File: src/rtl/merger_pkg.sv
// Shared definitions for the merger-tree output stage: width defaults and
// lane/keep helpers used by the record packer.
package merger_pkg;

  localparam int DEF_SORTER_BIT_WIDTH = 32;
  localparam int LP_KEY_WIDTH         = 32;
  // Widest keep vector the helper can describe (1024-bit stream).
  localparam int LP_MAX_KEEP          = 128;

  function automatic int num_lanes(input int tdata_w, input int rec_w);
    return tdata_w / rec_w;
  endfunction

  // Byte-enable mask for cnt filled lanes, lowest lanes first.
  function automatic logic [LP_MAX_KEEP-1:0] lane_keep(input int cnt, input int bytes_per_lane);
    logic [LP_MAX_KEEP-1:0] mask;
    mask = '0;
    for (int i = 0; i < LP_MAX_KEEP; i++) begin
      mask[i] = (i < cnt * bytes_per_lane);
    end
    return mask;
  endfunction

endpackage

File: src/rtl/axis_out_reg.sv
// One-deep AXI4-Stream output register. Loads a beat on load and holds it
// stable until the sink accepts it.
module axis_out_reg
  import merger_pkg::*;
#(
  parameter int DATA_W = 512,
  parameter int KEEP_W = DATA_W / 8
) (
  input  logic              clk,
  input  logic              rst,
  input  logic              load,
  input  logic [DATA_W-1:0] tdata,
  input  logic [KEEP_W-1:0] tkeep,
  input  logic              tlast,
  output logic              m_axis_tvalid,
  input  logic              m_axis_tready,
  output logic [DATA_W-1:0] m_axis_tdata,
  output logic [KEEP_W-1:0] m_axis_tkeep,
  output logic              m_axis_tlast
);

  // load is only raised when the register is empty or draining this edge.
  always_ff @(posedge clk) begin
    if (rst) begin
      m_axis_tvalid <= 1'b0;
      m_axis_tdata  <= '0;
      m_axis_tkeep  <= '0;
      m_axis_tlast  <= 1'b0;
    end else if (load) begin
      m_axis_tvalid <= 1'b1;
      m_axis_tdata  <= tdata;
      m_axis_tkeep  <= tkeep;
      m_axis_tlast  <= tlast;
    end else if (m_axis_tready) begin
      m_axis_tvalid <= 1'b0;
    end
  end

endmodule

File: src/rtl/axi_record_packer.sv
// Packs records popped from a show-ahead FIFO into AXI4-Stream beats, closing
// a partial beat with TKEEP/TLAST when the stream-last record arrives.
module axi_record_packer
  import merger_pkg::*;
#(
  parameter int C_AXIS_TDATA_WIDTH = 512,
  parameter int C_SORTER_BIT_WIDTH = DEF_SORTER_BIT_WIDTH
) (
  input  logic                            m_axis_aclk,
  input  logic                            m_axis_areset,
  input  logic                            i_fifo_empty,
  input  logic [C_SORTER_BIT_WIDTH-1:0]   i_fifo_data,
  input  logic                            i_fifo_last,
  output logic                            o_fifo_deq,
  output logic                            m_axis_tvalid,
  input  logic                            m_axis_tready,
  output logic [C_AXIS_TDATA_WIDTH-1:0]   m_axis_tdata,
  output logic [C_AXIS_TDATA_WIDTH/8-1:0] m_axis_tkeep,
  output logic                            m_axis_tlast,
  output logic [31:0]                     o_beat_count,
  output logic                            o_idle
);

  localparam int LP_NUM_LOOPS = num_lanes(C_AXIS_TDATA_WIDTH, C_SORTER_BIT_WIDTH);
  localparam int LP_KEEP_W    = C_AXIS_TDATA_WIDTH / 8;
  localparam int LP_BYTES     = C_SORTER_BIT_WIDTH / 8;
  localparam int LP_CNT_W     = $clog2(LP_NUM_LOOPS + 1);

  if ((C_AXIS_TDATA_WIDTH % C_SORTER_BIT_WIDTH) != 0 || (C_SORTER_BIT_WIDTH % 8) != 0 ||
      LP_KEEP_W > LP_MAX_KEEP) begin : g_param_check
    $error("axi_record_packer: unsupported C_AXIS_TDATA_WIDTH / C_SORTER_BIT_WIDTH combination");
  end

  logic [C_AXIS_TDATA_WIDTH-1:0] acc_data;
  logic [LP_CNT_W-1:0]           cnt;
  logic                          acc_last;
  logic                          acc_full;
  logic                          move;
  logic [LP_CNT_W-1:0]           wr_lane;
  logic [LP_KEEP_W-1:0]          acc_keep;

  assign move       = acc_full & (~m_axis_tvalid | m_axis_tready);
  assign o_fifo_deq = ~i_fifo_empty & (~acc_full | move) & ~m_axis_areset;
  // A pop on a move edge starts the fresh beat at lane 0.
  assign wr_lane    = move ? '0 : cnt;
  assign acc_keep   = LP_KEEP_W'(lane_keep(int'(cnt), LP_BYTES));
  assign o_idle     = (cnt == '0) & ~acc_full & ~m_axis_tvalid;

  always_ff @(posedge m_axis_aclk) begin
    if (m_axis_areset) begin
      acc_data     <= '0;
      cnt          <= '0;
      acc_last     <= 1'b0;
      acc_full     <= 1'b0;
      o_beat_count <= '0;
    end else begin
      if (m_axis_tvalid & m_axis_tready) begin
        o_beat_count <= o_beat_count + 32'd1;
      end
      if (move) begin
        acc_data <= '0;
        cnt      <= '0;
        acc_last <= 1'b0;
        acc_full <= 1'b0;
      end
      // Later assignments win, so a pop overrides its lane of the clear above.
      if (o_fifo_deq) begin
        for (int l = 0; l < LP_NUM_LOOPS; l++) begin
          if (wr_lane == LP_CNT_W'(l)) begin
            acc_data[l*C_SORTER_BIT_WIDTH +: C_SORTER_BIT_WIDTH] <= i_fifo_data;
          end
        end
        cnt      <= wr_lane + LP_CNT_W'(1);
        acc_last <= i_fifo_last;
        acc_full <= i_fifo_last | (wr_lane == LP_CNT_W'(LP_NUM_LOOPS - 1));
      end
    end
  end

  axis_out_reg #(
    .DATA_W (C_AXIS_TDATA_WIDTH),
    .KEEP_W (LP_KEEP_W)
  ) u_out_reg (
    .clk           (m_axis_aclk),
    .rst           (m_axis_areset),
    .load          (move),
    .tdata         (acc_data),
    .tkeep         (acc_keep),
    .tlast         (acc_last),
    .m_axis_tvalid (m_axis_tvalid),
    .m_axis_tready (m_axis_tready),
    .m_axis_tdata  (m_axis_tdata),
    .m_axis_tkeep  (m_axis_tkeep),
    .m_axis_tlast  (m_axis_tlast)
  );

endmodule
File: config.mk
export PLATFORM = ihp-sg13g2
export DESIGN_NAME = axi_record_packer
export DESIGN_NICKNAME = d
export VERILOG_FILES = /design/src/rtl/merger_pkg.sv /design/src/rtl/axis_out_reg.sv /design/src/rtl/axi_record_packer.sv
export SDC_FILE = /design/constraint.sdc
export NUM_CORES = 2
export LEC_CHECK = 0
export BUFFER_PORTS_ARGS = -buffer_cell sg13g2_buf_4
export CORE_ASPECT_RATIO = 1.75
export CORE_UTILIZATION = 35
export CTS_CLUSTER_DIAMETER = 120
export DETAILED_ROUTE_END_ITERATION = 8
export HOLD_SLACK_MARGIN = 0.15
export MAX_ROUTING_LAYER = Metal4
export PLACE_DENSITY_LB_ADDON = 0.1
export SKIP_CTS_REPAIR_TIMING = 1
export SLEW_MARGIN = 5
export SYNTH_ARGS = -nofsm -noshare
export SYNTH_HDL_FRONTEND = slang
export SYNTH_HIERARCHICAL = 1
export SYNTH_SLANG_ARGS = --single-unit
File: constraint.sdc
create_clock -name m_axis_aclk -period 1.95 [get_ports m_axis_aclk]
set_clock_uncertainty 0.2 [all_clocks]
set_input_delay 0.39 -clock m_axis_aclk [delete_from_list [all_inputs] [get_ports m_axis_aclk]]
set_output_delay 0.39 -clock m_axis_aclk [all_outputs]
set_load 0.1 [all_outputs]
======== Word-level counts from Yosys, hierarchy flattened ========
Index checks and enable logic that the tools add are counted.
word-level totals
  output and inout bits ................... 612
  register bits ........................... 1129
  logic and storage cells ................. 132
cells by class
  equality and inequality tests ........... 15
  reduce and logical (&&, ||, !) cells .... 4
  mux-type cells .......................... 25
  bitwise operators ....................... 13
  order comparisons ....................... 64
  $add $sub $neg .......................... 2
operators with widths
  cell                   number
  $mux 512               2
  $mux 32                16
  $lt 6x7->1 const A     32
  $lt 5x7->1 const A     16
  $lt 4x7->1 const A     8
  $eq 5x4->1 const B     8
  $add 32x1->32 const B  1
  $lt 3x7->1 const A     4
  $eq 5x3->1 const B     4
  $lt 1x7->1 const A     2
  $lt 2x7->1 const A     2
  $eq 5x2->1 const B     2
  $logic_not 5->1        2
  $mux 5                 2
  $and 1x1->1            6
  $add 5x1->5 const B    1
  $eq 5x1->1 const B     1
  $mux 1                 5
  $not 1->1              4
  $reduce_bool 2->1      2
  $or 1x1->1             3

======== Longest topological paths before layout ========
  word-level depth ........................ 7
  depth in mapped cells ................... 11
  depth with buffers taken out ............ 6

======== Cells and area by module ========
The synthesis kept the hierarchy.
modules (own cells, without submodules)
  module             cells an instance  times used  area each (µm²)
  axis_out_reg       2507               1           49005.1
  axi_record_packer  2320               1           43424.6

======== Least setup slack after synthesis ========
No wires, ideal clock.
  kind .................................... register -> output
  start point ............................. register u_out_reg.m_axis_tvalid
  end point ............................... output o_fifo_deq
  path slack .............................. -0.044 ns
  arrival ................................. 1.404 ns
  stages on the path, launching flop included .. 6
  data required time ...................... 1.360 ns
  path through ............................ dfrbpq_1 > buf_8 > nor2b_1 > and2_1 > buf_1 > nor2b_1
between the ends
  cells in the longest elaborated chain, start to end .. 6
ends and longest elaborated chain
  element                   RTL line                 RTL
  start: declaration        axis_out_reg.sv:15       output logic m_axis_tvalid,
  start signal: assignment  axis_out_reg.sv:25       m_axis_tvalid <= 1'b0;
  start signal: assignment  axis_out_reg.sv:30       m_axis_tvalid <= 1'b1;
  start signal: assignment  axis_out_reg.sv:35       m_axis_tvalid <= 1'b0;
  $not 1->1                 axi_record_packer.sv:42  assign move = acc_full & (~m_axis_tvalid | m_axis_tready);
  $or 1x1->1                axi_record_packer.sv:42
  $and 1x1->1               axi_record_packer.sv:42
  $or 1x1->1                axi_record_packer.sv:43  assign o_fifo_deq = ~i_fifo_empty & (~acc_full | move) & ~m_axis_areset;
  $and 1x1->1 (2 in a row)  axi_record_packer.sv:43
  end: declaration          axi_record_packer.sv:14  output logic o_fifo_deq,
Every way passes these cells.

======== Final worst setup path ========
  start point ............................. input m_axis_tready
  end point ............................... register acc_data[25]
between the ends
  cells in the longest elaborated chain, start to end .. 6
  elaborated cells between the ends (all ways) .. 10
  classes of those cells .................. 4 x mux; 5 x bitwise; 1 x reduce/logical
ends and longest elaborated chain
  element                                         RTL line                                          RTL
  start: declaration                              axi_record_packer.sv:16                           input logic m_axis_tready,
  $or 1x1->1 *                                    axi_record_packer.sv:42
  $and 1x1->1 *                                   axi_record_packer.sv:42
  net move                                        axi_record_packer.sv:38                           logic move;
  $mux 5 or $or 1x1->1 (tied branches)            n/a
  $logic_not 5->1 or $and 1x1->1 (tied branches)  axi_record_packer.sv:69, axi_record_packer.sv:43
  $mux 32 or $and 1x1->1 (tied branches)          axi_record_packer.sv:69, axi_record_packer.sv:43
  $mux 512 *                                      axi_record_packer.sv:67                           if (o_fifo_deq) begin
  end signal: indexed assignment                  axi_record_packer.sv:70                           acc_data[l*C_SORTER_BIT_WIDTH +: C_SORTER_BIT_WIDTH] <= i_fifo_data;
  end: declaration                                axi_record_packer.sv:34                           logic [C_AXIS_TDATA_WIDTH-1:0] acc_data;
Mark *: on every way through the listed nets, which the timed path passes. The rest lies on a longest branch.
A chain may end at the register's enable or synchronous reset.

==> impl_results.md <==
* Initial antenna violation count at 20
* Final-report hold violation count at 0
* Worst-Skew Late Latency at 0.43 ns
* Synth area leader: dfrbpq_1
* Mapped cell area at 92400 µm²
* Final nets at 8083
* DRC Markers at 0
* Worst rel slew slack at 84.1%
* Post-synth top cells: dfrbpq_1, nand2_1, a21oi_1
* PD cells at 417 nW/µm²
* Tcrit/Tclk final at 104%
* Share of the synthesized area in the top cell type at 59.8%
* CP endpoint kind: flop
* Status: finished, violations left
* R2R Path End: acc_data[25]$_SDFF_PP0_
* Maxcap violations at 0
* Slack of the worst reg-to-reg path at 0.17 ns
* Yosys warnings at 4
* Remaining antenna violation count after routing at 0
* Crit-path cells: buf_4 -> dlygate4sd3_1 -> nand2b_2 -> nand2_1 -> inv_2 -> buf_4 -> a21oi_1 -> buf_8 -> a22oi_1 -> dlygate4sd3_1 -> nor2_1
* Min-delay src: acc_data[280]$_SDFF_PP0_
* Gpl congestion at 0.736
* Seq pwr share at 55.6%
* Area occupied by multi-input gates at 29700 µm²
* Std-Cell Rows at 179
* Max-fanout violation count at 3
* Complex-gate fraction of the synthesized area at 12.2%
* Main combinational cell family by area after synthesis: simple AND/OR/NAND/NOR gates
* Hold Path End: u_out_reg/m_axis_tdata[280]$_SDFFE_PP0P_
* Tap Count at 0
* DR vias at 42900
* Core area at 262000 µm²
* Pre-CTS WS at -0.155 ns
* Final Setup Violations at 4
* Chip height at 715 µm
* Leakage Power at 8960 nW
* Number of global-route vias before repair at 41300
* Die Wd at 423 µm
* FILL cells at 14800
* Largest stage delay on the critical path at 0.40 ns
* DR WL/cell at 32.3 µm
* Clock-pin slew on the worst setup and hold paths at 0.03 ns
* DIE AREA at 303000 µm²
* Top-count cell post-synth: dfrbpq_1
* Syn Inst Count at 4827
* Sw Ratio at 15.9%
* Crit Path Max Fanout at 8
* Metal4 wire length at 5.39 mm
* Share of layout cells above drive strength 1 at 19.2%
* Clk buf depth at 4
* Num CTS Buffers at 191
* Crit path kind: input port to flop
* GRT Util Overall at 14.3%
* RSZ-0062 raised after global routing: yes
* Crit path required time at 2.05 ns
* CTS Root Cell: buf_16
* Post-synthesis simple-gate area fraction at 19.5%
* Startpoint types: input port
* Metal3 routed WL at 115 mm
* Worst R2R Path Depth at 9
* I/O Buffers at 648
* Top cells by area, synth: dfrbpq_1, nand2_1, a21oi_1, nand3_1, nand2b_1
* Maximum VDD drop at 21600 µV
* CTS tree: built
* Initial Util at 35.2%
* First-pass GRT wire length at 350 mm
* Synthesis-to-layout area growth at 46.9%
* WHS Path Cells at 2
* WP data arrival at 2.13 ns
* Failing checks: fanout limit, setup timing
* Largest net degree at the start of global routing at 17
* Number of distinct library cells after synthesis at 37
* Logic pwr share at 3.8%
* Worst slew pin tran at 0.398 ns
* Syn Area/Cell at 19.1 µm²
* H-tree depth at 5
* First-pass detailed-route iteration total at 5
* Critical R2R Launch: u_out_reg/m_axis_tvalid$_SDFFE_PP0P_
* Mux share of post-synthesis cell area at 0.0196%
* Total grt overflow at 0
* CP top delay family: buffers and inverters
* Hpwl dp at 200 mm
* Slowest CP cell: dlygate4sd3_1
* Worst hold margin at 0.103 ns
* Worst min-delay path class: flop to flop
* Final Slew Violations at 0
* Clk pwr share at 40.6%
* Fin crit period at 2.04 ns
* Net Sw Power at 0.00901 W
* Iteration-0 DRC Markers at 2078
* Yosys reg bits at 1129
* Seq/Total Area, Yosys at 59.8%
* Clock Sinks at 1129
* Routed WL at 261 mm
* Xor-xnor portion of the synthesized cell area at 0.440%
* Worst setup margin at -0.0857 ns
* WP buf/inv at 6
* IO Count at 649
* P_int at 0.0476 W
* Vias/cell at 5.32
* Fmax at 491 MHz
* Reg area at 55300 µm²
* Top_reg_cell synth: dfrbpq_1
* Metal2 WL at 140 mm
==> power by group through the flow <==
| stage | sequential (W) | clock (W) | combinational [W] |
|---|---|---|---|
| floorplan | 0.0318 | 0 | 0.00131 |
| global placement | 0.0318 | 0 | 0.00200 |
| detailed placement | 0.0318 | 0 | 0.00200 |
| CTS | 0.0315 | 0.0232 | 0.00201 |
| global route | 0.0315 | 0.0241 | 0.00237 |
| finish | 0.0315 | 0.0230 | 0.00216 |
==> flip-flops by register name, summed over array words and instances, names as in the netlist <==
name and cells:
u_out_reg/m_axis_tkeep 64, u_out_reg/m_axis_tvalid 1, u_out_reg/m_axis_tlast 1, cnt 5, u_out_reg/m_axis_tdata 512, o_beat_count 32
acc_full 1, acc_last 1, acc_data 512
==> cells by family after synthesis <==
kind of cell              Yosys count
AOI/OAI and AO/OA                1121
xor gates and xnor gates           28
buffers and inverters             505
DFF                              1129
muxes                               1
other                               2
and+or+nand+nor                  2041
==> metrics by stage <==
step / power [W] / util [%] / cells / cell area [µm²] / setup TNS [ns]
final: 0.0567 / 51.7 / 8062 / 136000 / -0.224
after global routing: 0.0580 / 51.7 / 8060 / 136000 / -0.235
after CTS: 0.0567 / 45.9 / 7119 / 120000 / -0.305
after global placement: 0.0338 / 42.3 / 6901 / 111000 / -2.38
after floorplan: 0.0331 / - / 5954 / 101000 / 0
after detailed placement: 0.0338 / 42.3 / 6912 / 111000 / -7.10
==> cell usage in the layout, fill, tap and decap left out, drive strengths merged, types with 14 or more instances in the layout <==
cell type and n:
a22oi 33, xor2 21, buf 1669, a21oi 782, nand4 14, nand2b 613, o21ai 299, nand3 492
dfrbpq 1129, nor2 72, tiehi 1129, dlygate4sd3 934, nand2 806
==> layer usage <==
metal,GRT usage [%],vias to the layer above,share of wire (%)
Metal5,-,-,0
Metal4,0.112,0,2.1
Metal3,16.9,538,44
Metal2,25.4,19900,54
Metal1,-,22400,-
==> tightest hold or removal path: stages, from the launching register on <==
cell      delay (ns)
dfrbpq_1        0.17
nand2_1         0.04
a21oi_1         0.05
==> worst max-delay path by stage <==
stage	start	endpoint	slack, ns	depth (start not counted)
2_1_floorplan	o_beat_count[12]$_SDFFE_PP0P_	o_beat_count[31]$_SDFFE_PP0P_	0.01	9
3_3_place_gp	i_fifo_empty	acc_data[178]$_SDFF_PP0_	-0.12	9
3_5_place_dp	i_fifo_empty	acc_data[178]$_SDFF_PP0_	-0.15	9
4_1_cts	cnt[2]$_SDFF_PP0_	o_idle	-0.30	6
5_1_grt	cnt[3]$_SDFF_PP0_	o_idle	-0.12	6
6_report	m_axis_tready	acc_data[25]$_SDFF_PP0_	-0.09	11
==> cell type report <==
class / instances / area share (%)
tie cells: 1129 / 6.04
repair buffers: 2397 / 24.4
multi-input cells: 3191 / 21.9
flip-flops and latches: 1129 / 40.8
inverters: 7 / 0.0294
diodes: 2 / 0.00802
clock buffers: 206 / 6.88
clock inverters: 1 / 0.00401
No activity file was read; power rests on OpenSTA's default activity.
